--- src/rtl/memport_arbiter.sv ---
// Arbitrates the single memory port between instruction fetch and the load/store path.
// One transaction outstanding at a time; data has priority, bounded by a starvation limit.
//
// state   | meaning
// --------+------------------------------------------------------------
// IDLE    | no transaction outstanding; arbitrate and drive mem_req
// WAIT_IF | fetch granted by memory, waiting for its mem_rvalid
// WAIT_D  | data access granted by memory, waiting for its mem_rvalid
module memport_arbiter #(
    parameter int AW         = 32,
    parameter int DW         = 32,
    parameter int STARVE_LIM = 4
) (
    input  logic            clk,
    input  logic            rst_n,

    input  logic            if_req,
    input  logic [AW-1:0]   if_addr,
    output logic            if_gnt,
    output logic            if_rvalid,

    input  logic            d_req,
    input  logic            d_we,
    input  logic [AW-1:0]   d_addr,
    input  logic [DW-1:0]   d_wdata,
    input  logic [DW/8-1:0] d_be,
    output logic            d_gnt,
    output logic            d_rvalid,

    output logic [DW-1:0]   rdata,
    input  logic            pause,
    output logic            idle,

    output logic            mem_req,
    output logic            mem_we,
    output logic [AW-1:0]   mem_addr,
    output logic [DW-1:0]   mem_wdata,
    output logic [DW/8-1:0] mem_be,
    input  logic            mem_gnt,
    input  logic            mem_rvalid,
    input  logic [DW-1:0]   mem_rdata
);

    localparam int SW = $clog2(STARVE_LIM + 1);
    localparam logic [SW-1:0] SLIM = SW'(STARVE_LIM);

    typedef enum logic [1:0] {
        IDLE    = 2'd0,
        WAIT_IF = 2'd1,
        WAIT_D  = 2'd2
    } state_t;

    state_t        state, state_nxt;
    logic [SW-1:0] scnt, scnt_nxt;
    logic          if_pend;
    logic          sel_d;
    logic          sel_if;

    // pause masks fetch everywhere, including the starvation bookkeeping
    assign if_pend = if_req && !pause;
    assign sel_d   = d_req && !(if_pend && (scnt == SLIM));
    assign sel_if  = if_pend && !sel_d;

    assign rdata = mem_rdata;
    assign idle  = (state == IDLE) && !mem_req;

    always_ff @(posedge clk or negedge rst_n) begin
        if (!rst_n) begin
            state <= IDLE;
            scnt  <= '0;
        end else begin
            state <= state_nxt;
            scnt  <= scnt_nxt;
        end
    end

    always_comb begin
        state_nxt = state;
        mem_req   = 1'b0;
        mem_we    = 1'b0;
        mem_addr  = '0;
        mem_wdata = '0;
        mem_be    = '0;
        if_gnt    = 1'b0;
        d_gnt     = 1'b0;
        if_rvalid = 1'b0;
        d_rvalid  = 1'b0;

        case (state)
            IDLE: begin
                // stale mem_rvalid is deliberately ignored here
                if (sel_d) begin
                    mem_req   = 1'b1;
                    mem_we    = d_we;
                    mem_addr  = d_addr;
                    mem_wdata = d_wdata;
                    mem_be    = d_be;
                    if (mem_gnt) begin
                        d_gnt     = 1'b1;
                        state_nxt = WAIT_D;
                    end
                end else if (sel_if) begin
                    mem_req  = 1'b1;
                    mem_addr = if_addr;
                    mem_be   = '1;
                    if (mem_gnt) begin
                        if_gnt    = 1'b1;
                        state_nxt = WAIT_IF;
                    end
                end
            end
            WAIT_IF: begin
                if (mem_rvalid) begin
                    if_rvalid = 1'b1;
                    state_nxt = IDLE;
                end
            end
            WAIT_D: begin
                if (mem_rvalid) begin
                    d_rvalid  = 1'b1;
                    state_nxt = IDLE;
                end
            end
            default: state_nxt = IDLE;
        endcase
    end

    always_comb begin
        scnt_nxt = scnt;
        if (d_gnt) begin
            if (if_pend) begin
                if (scnt != SLIM) scnt_nxt = scnt + SW'(1);
            end else begin
                scnt_nxt = '0;
            end
        end else if (if_gnt) begin
            scnt_nxt = '0;
        end
    end

endmodule

--- config.mk ---
export PLATFORM = asap7
export DESIGN_NAME = memport_arbiter
export DESIGN_NICKNAME = d
export VERILOG_FILES = /design/src/rtl/memport_arbiter.sv
export SDC_FILE = /design/constraint.sdc
export NUM_CORES = 1
export LEC_CHECK = 0
export BUFFER_PORTS_ARGS = -buffer_cell BUFx2_ASAP7_75t_R
export CAP_MARGIN = 20
export CORE_MARGIN = 1.5
export CORE_UTILIZATION = 29
export CORNER = TC
export CTS_BUF_LIST = BUFx4_ASAP7_75t_R BUFx8_ASAP7_75t_R
export CTS_CLUSTER_SIZE = 30
export DETAILED_ROUTE_END_ITERATION = 16
export PLACE_DENSITY = 0.83
export SYNTH_ARGS = -nofsm -noshare
export SYNTH_HDL_FRONTEND = slang
export SYNTH_SLANG_ARGS = --single-unit
--- constraint.sdc ---
# times in ps, capacitances in fF
create_clock -name clk -period 340 [get_ports clk]
set_input_delay 34 -clock clk [delete_from_list [all_inputs] [get_ports clk]]
set_output_delay 34 -clock clk [all_outputs]
set_load 3 [all_outputs]
==> summary.md, run 1 <==
| Metric | Value |
|---|---|
| Outcome | finished, final reports clean |
| Mapped Area | between 15 and 20 sq um |
| Vias | 2373 |
| Synthesis Warnings | 1 |
| Cell family with most CP delay | compound AO/OA/AOI/OAI gates |
| Clock Skews | between 0.9 and 1 ps |
| Fmax | about 3000 MHz |
| VDD IR max | 0.8744 mV |
| Synthesis-to-layout area growth | 72.66% |
| Gate power share | 0.747 |
| Fin. Hold Viols | 0 |
| CP Class | reg2out |
| Max-cap viol count | 0 |
| Flop and latch count out of synthesis | 5 |
| Clock Power Share | 0.166 |
| Pint | roughly 0.097 mW |
| TritonCTS buffer count | 3 |
| Buf+Inv Stages, Crit Path | 2 |
| CP cell instances | AND2x4 > AND3x1 > AO32x1 > BUFx4f > AO32x2 > BUFx2 |
| Total track usage | 0.08264 |
| I/O pin total | between 200 and 250 |
| Min-Delay Path Class | in2async |
| CTS tree | built |
| Core footprint | ~56 sq um |
| Initial DRC Count | 111 |
| Final setup TNS | 0 ps |
| Pre-CTS setup slack | approximately 32 ps |
| Area post-placement | between 20 and 30 sq um |
| Row Count | 27 |
| Pwr Density | 5616 nW/um^2 |
| Chip height | 10.66 microns |
| Worst skew pair latency | 44 ps |
| H-Tree Depth | 1 |
| Register area share after synthesis | 0.1114 |
| Vias in the first global route | between 2k and 2.5k |
| ANT nets after route | 0 |
| Hold WS | between 10 and 15 ps |
| Cells after synthesis | between 150 and 200 |
| Critical Path End Type | output port |
| Global-route wire length before repair | 1.185 mm |
| Total leakage power | ~27 nW |
| Avg Vias per Cell | 6.345 |
| Starting Density | 0.3065 |
| Post-DP HPWL | 740.3 microns |
| Final worst path period need | between 300 and 400 ps |
| Largest net degree at the start of global routing | 37 |
| Synth unique cells | 20 |
| RSZ-0062 raised after global routing | false |
| Post-Syn Area per Cell | approximately 0.10 sq um |
| Final core occ | 0.5293 |
| Avg WL per Cell | ~2.3 microns |
| Required time worst endpoint | ~310 ps |
| Share of cells above drive strength 1 | 0.7750 |
| Routability Congestion | between 0.5 and 0.6 |
| Sw Pwr | around 0.068 mW |
| Clock Sinks | 5 |
| CP max stage delay | between 60 and 70 ps |
| CP arrival | around 300 ps |
| DRC errors left | 0 |
| Tcrit/Tclk final | 0.9762 |
| Nets | about 460 |
| # fillers | around 310 |
| GRT overflow | 0 |
| Slew headroom | 0.8060 |
| CP Max Fanout | 36 |
| Horiz. Die Dim | approximately 11 microns |
| Reg clk slew, reported paths | 11 ps |
| Setup violators final | 0 |
| Reg power frac | 0.086 |
| WL final | between 800 and 900 microns |
| Setup WS post-layout | between 8 and 9 ps |
| Sw Share | 0.4132 |
| I/O Buffers | 182 |
| Slew @ Worst Pin | 62.09 ps |
| Clock Tree Buf Depth | 2 |
| Worst setup SP type | register |
| Root buf cell | BUFx4 |
| Critical path's slowest cell | DFFASRHQNx1 |
| Die area | 113.6 sq um |
| Final max-slew violation count | 0 |
| DRT Pass-1 Iters | 4 |
| N_diodes | 0 |
| Final non-filler cell area | approximately 30 sq um |
area by class of cell:
class                   instances  area (sq um)  area share
clock buffers                   4        0.4082     0.01390
inverters                       9        0.3937     0.01340
flip-flops and latches          5         1.895     0.06452
tie cells                       5        0.2187    0.007444
well taps                      54         1.575     0.05360
repair buffers                195         14.43      0.4913
multi-input cells             102         10.45      0.3558
worst min-delay path, stage by stage:
cell and delay, ps:
BUFx2 13, BUFx2 15, BUFx2 22
stage by stage:
step,power (mW),instances
after floorplan,0.1001,169
after global placement,0.1347,363
after detailed placement,0.1353,363
after CTS,0.1640,369
after global routing,0.1714,374
final,0.1650,374
layout by cell type (no fill, tap or decap), drive strengths merged:
cell and count:
BUF 199, AND2 37, AO32 37, AND3 14, INV 9, AO21 5, DFFASRHQN 5, TIEHI 5
OAI21 2, NAND2 1, OR4 1, OA21 1, OA211 1, XOR2 1, OR2 1, AND5 1
kinds of logic (layout without fill, tap and decap cells):
family / after synthesis / in the layout / synth area share
buffers and inverters: 57 / 208 / 0.2751
AND/OR/NAND/NOR: 55 / 55 / 0.2888
AO/OA/AOI/OAI: 46 / 46 / 0.3128
flip-flops: 5 / 5 / 0.1114
other: 1 / 5 / 0.002571
XOR/XNOR: 1 / 1 / 0.009426
synthesized netlist by cell type:
master / instances / share of area
BUFx2: 42 / 0.18
AO32x2: 8 / 0.062
AND2x4: 1 / 0.0086
DFFASRHQNx1: 5 / 0.11
AND2x2: 36 / 0.19
OR4x1: 1 / 0.0060
AO21x1: 5 / 0.026
AND3x1: 14 / 0.072
AO32x1: 29 / 0.20
OR2x2: 1 / 0.0051
OA211x2: 1 / 0.0069
TIEHIx1: 1 / 0.0026
INVx1: 9 / 0.023
XOR2x2: 1 / 0.0094
OA21x2: 1 / 0.0060
BUFx12f: 3 / 0.046
NAND2x1: 1 / 0.0051
BUFx6f: 3 / 0.026
AND5x1: 1 / 0.0069
OAI21x1: 2 / 0.014
metal layers:
| metal | routed length [microns] | global-route usage |
|---|---|---|
| M7 | 0 | 0 |
| M6 | 10 | 0.01369 |
| M5 | 130 | 0.06558 |
| M4 | 138 | 0.04982 |
| M3 | 330 | 0.1370 |
| M2 | 241 | 0.1525 |
state kept, by name, summed over array words and instances (netlist names):
signal,count
scnt,3
state,2
final timing paths:
check                                      from              endpoint  slack (ps)  depth (start not counted)
max                        state[0]$_DFFE_PN0P_           mem_addr[5]           8                          6
min                                       rst_n   scnt[0]$_DFFE_PN0P_          13                          3
max reg2reg                 scnt[0]$_DFFE_PN0P_  state[1]$_DFFE_PN0P_         103                          5
min reg2reg                 scnt[2]$_DFFE_PN0P_   scnt[2]$_DFFE_PN0P_          78                          2
max in group asynchronous                 rst_n  state[1]$_DFFE_PN0P_         313                          3
min in group clk                        mem_gnt  state[1]$_DFFE_PN0P_          15                          2
timing repair:
item                                    in CTS  in global routing
pin swaps                                    0                  1
hold buffers                                 2                  0
hold endpoints to repair                     5                  0
endpoints found under the setup margin      32                 56
setup buffers                                0                  5
gates resized for setup                      3                  0
power groups by stage:
stage	Sequential (mW)	Combinational (mW)	Clock, mW
finish	0.0142	0.123	0.0275
CTS	0.0144	0.122	0.0278
global placement	0.0146	0.120	0
detailed placement	0.0147	0.121	0
global route	0.0143	0.128	0.0287
floorplan	0.0149	0.0852	0
Power figures use the tool's default switching activity.
==> inputs of run 2 (changes only) <==
- GPL_TIMING_DRIVEN: default -> 0
- RECOVER_POWER: default -> 25
==> run 2 against run 1 <==
Non-clock buffer count increased by 75. Sequential power about the same. Clock power hardly changed. Sequential share of layout area shrank 1.1 points. Via count grew 16%. Worst setup slack lost 2.3 ps. Clock skew decreased by 0.11 ps. Register-to-register slack gained 7 ps. Final cell count grew 20%. Design area rose by 21%. Global-route usage rose by 1.8 points. Flip-flop and latch count unchanged. Largest power group unchanged.
==> summary.md, run 2 (synthesis results as in run 1) <==
| Metric | Value |
|---|---|
| Worst skew pair latency | 44 ps (about the same) |
| Setup WS post-layout | 5.795 ps (-2.302 ps) |
| Reg power frac | 0.076 (-0.010) |
| Pint | 0.1107 mW (+14%) |
| Horiz. Die Dim | 10.66 microns (unchanged) |
| Final max-slew violation count | 0 (unchanged) |
| Pre-CTS setup slack | 34.83 ps (+2.547 ps) |
| Largest register by flop count | scnt |
| Gate power share | 0.780 (+0.033) |
| M4 Usage GRT | 0.06523 (+0.01541) |
| CTS tree | built |
| WL final | 1.032 mm (+21%) |
| Pwr Density | 5325 nW/um^2 (-5.2%) |
| Fmax | 2992 MHz (-0.69%) |
| Routability Congestion | 0.5647 (+2.9%) |
| GRT busiest layer | M2 |
| Post-DP HPWL | 928 microns (+25%) |
| Avg WL per Cell | 2.298 microns (+1.0%) |
| Nets | 536 (+16%) |
| Worst setup SP type | register |
| Initial DRC Count | 59 (-47%) |
| RSZ-0062 raised after global routing | false |
| Hold WS | 12.66 ps (+0.1236 ps) |
| I/O Buffers | 213 (+17%) |
| Reg clk slew, reported paths | 11 ps (about the same) |
| Flip-flop count of the largest register after layout | 3 (unchanged) |
| Power consumption | 0.1895 mW (+15%) |
| Top flop regs | scnt x3, state x2 |
| Root buf cell | BUFx4 |
| Clock Tree Buf Depth | 2 (unchanged) |
| Die area | 113.6 sq um (unchanged) |
| Total track usage | 0.1008 (+0.01818) |
| Starting Density | 0.3065 (unchanged) |
| Clock Sinks | 5 (unchanged) |
| Largest net degree at the start of global routing | 11 (-70%) |
| Row Count | 27 (unchanged) |
| Required time worst endpoint | 306 ps (about the same) |
| CP arrival | 300 ps (+2 ps) |
| FF-to-FF Start | scnt[1]$_DFFE_PN0P_ |
| Vias | 2758 (+16%) |
| Global-route wire length before repair | 1.444 mm (+22%) |
| VDD IR max | 0.9674 mV (+11%) |
| Chip height | 10.66 microns (unchanged) |
| Sw Pwr | 0.07874 mW (+15%) |
| Fin. Hold Viols | 0 (unchanged) |
| Share of cells above drive strength 1 | 0.8203 (+0.04525) |
| Final setup TNS | 0 ps (unchanged) |
| I/O pin total | 247 (unchanged) |
| Slew @ Worst Pin | 41.97 ps (-20.12 ps) |
| M3 Resource Use GR | 0.1714 (+0.03440) |
| GRT overflow | 0 (unchanged) |
| DRC errors left | 0 (unchanged) |
| Most common cell after layout, fill and taps aside | BUFx2 |
| Sw Share | 0.4155 (+0.002255) |
| Core footprint | 55.51 sq um (unchanged) |
| CP Max Fanout | 10 (-72%) |
| Final worst path period need | 334.2 ps (+2.302 ps) |
| Avg Vias per Cell | 6.143 (-3.2%) |
| H-Tree Depth | 1 (unchanged) |
| R2R depth | 6 (+1) |
| Slew headroom | 0.8689 (+0.06288) |
| Clock Skews | 0.8333 ps (-0.1080 ps) |
| TritonCTS buffer count | 3 (unchanged) |
| Crit. Startpoint | state[0]$_DFFE_PN0P_ |
| Total leakage power | 35.13 nW (+28%) |
| ANT nets after route | 0 (unchanged) |
| Setup violators final | 0 (unchanged) |
| Min-Delay Path Class | in2async |
| N_diodes | 0 (unchanged) |
| M2 usage | 0.1852 (+0.03263) |
| Tcrit/Tclk final | 0.9830 (+0.006771) |
| Max-cap viol count | 0 (unchanged) |
| Synthesis-to-layout area growth | 109.2% |
| Vias in the first global route | 2675 (+22%) |
| Critical Path End Type | output port |
| Clock Power Share | 0.145 (-0.021) |
| Most frequent cells in the layout | BUFx2, AND2x2, AO32x1 |
| DRT Pass-1 Iters | 4 (unchanged) |
| CP Class | reg2out |
| Outcome | finished, final reports clean |
==> run 2: cell types whose count changed in the layout (fill, tap and decap cells not counted) <==
cell     before  now
BUFx2       184  249
BUFx3         9   16
BUFx12f       0    3
BUFx4f        2    0
AND3x2        0    1
BUFx6f        0    2
AND3x1       14   13
==> run 2: power groups by stage <==
stage	clock network [mW]	logic (mW)	registers [mW]
finish	0.0274	0.148	0.0143
global route	0.0283	0.154	0.0145
CTS	0.0279	0.148	0.0143
detailed placement	0	0.144	0.0151
global placement	0	0.144	0.0150
floorplan	0	0.0852	0.0149
==> run 2: metrics by stage <==
stage | area [sq um] | cells | utilization
floorplan | 17.19 | 169 | -
global placement | 34.29 | 436 | 0.6178
detailed placement | 34.29 | 436 | 0.6178
CTS | 35.53 | 449 | 0.6401
global route | 35.59 | 449 | 0.6412
finish | 35.59 | 449 | 0.6412
==> run 2: what timing repair did <==
action                     CTS  global route
hold endpoints to repair     5             0
setup buffers                7             1
pin swaps                    1             0
resized for setup            2             8
hold buffers                 2             0
setup endpoints to repair   56            54
==> run 2: layout make-up <==
| cell class | instances | area (sq um) |
|---|---|---|
| buffer | 47 | 4.141 |
| clock buffer | 4 | 0.4082 |
| fill | 323 | 19.92 |
| inverter | 9 | 0.3937 |
| multi-input combinational | 102 | 10.47 |
| sequential | 5 | 1.895 |
| tap | 54 | 1.575 |
| tie | 5 | 0.2187 |
| timing repair buffer | 223 | 16.49 |
==> run 2: path summary, 6_finish.rpt <==
kind | slack (ps) | end
max | 6 | mem_addr[4]
min | 13 | scnt[2]$_DFFE_PN0P_
max reg2reg | 110 | scnt[1]$_DFFE_PN0P_
min reg2reg | 90 | scnt[2]$_DFFE_PN0P_
max in group asynchronous | 313 | state[1]$_DFFE_PN0P_
min in group clk | 14 | state[1]$_DFFE_PN0P_
==> run 2: metal layers <==
layer / vias to the layer above / wire, microns
M7: - / 0
M2: 1237 / 295
M3: 329 / 394
M5: 0 / 165
M6: 0 / 0
M1: 1031 / -
M4: 161 / 177
==> run 2: critical path, stage by stage (launching register included) <==
cell and delay [ps]:
DFFASRHQNx1 58, BUFx6f 22, AND2x4 22, AND3x1 18
AO32x1 31, BUFx6f 24, BUFx12f 20, AO32x2 35
BUFx3 22
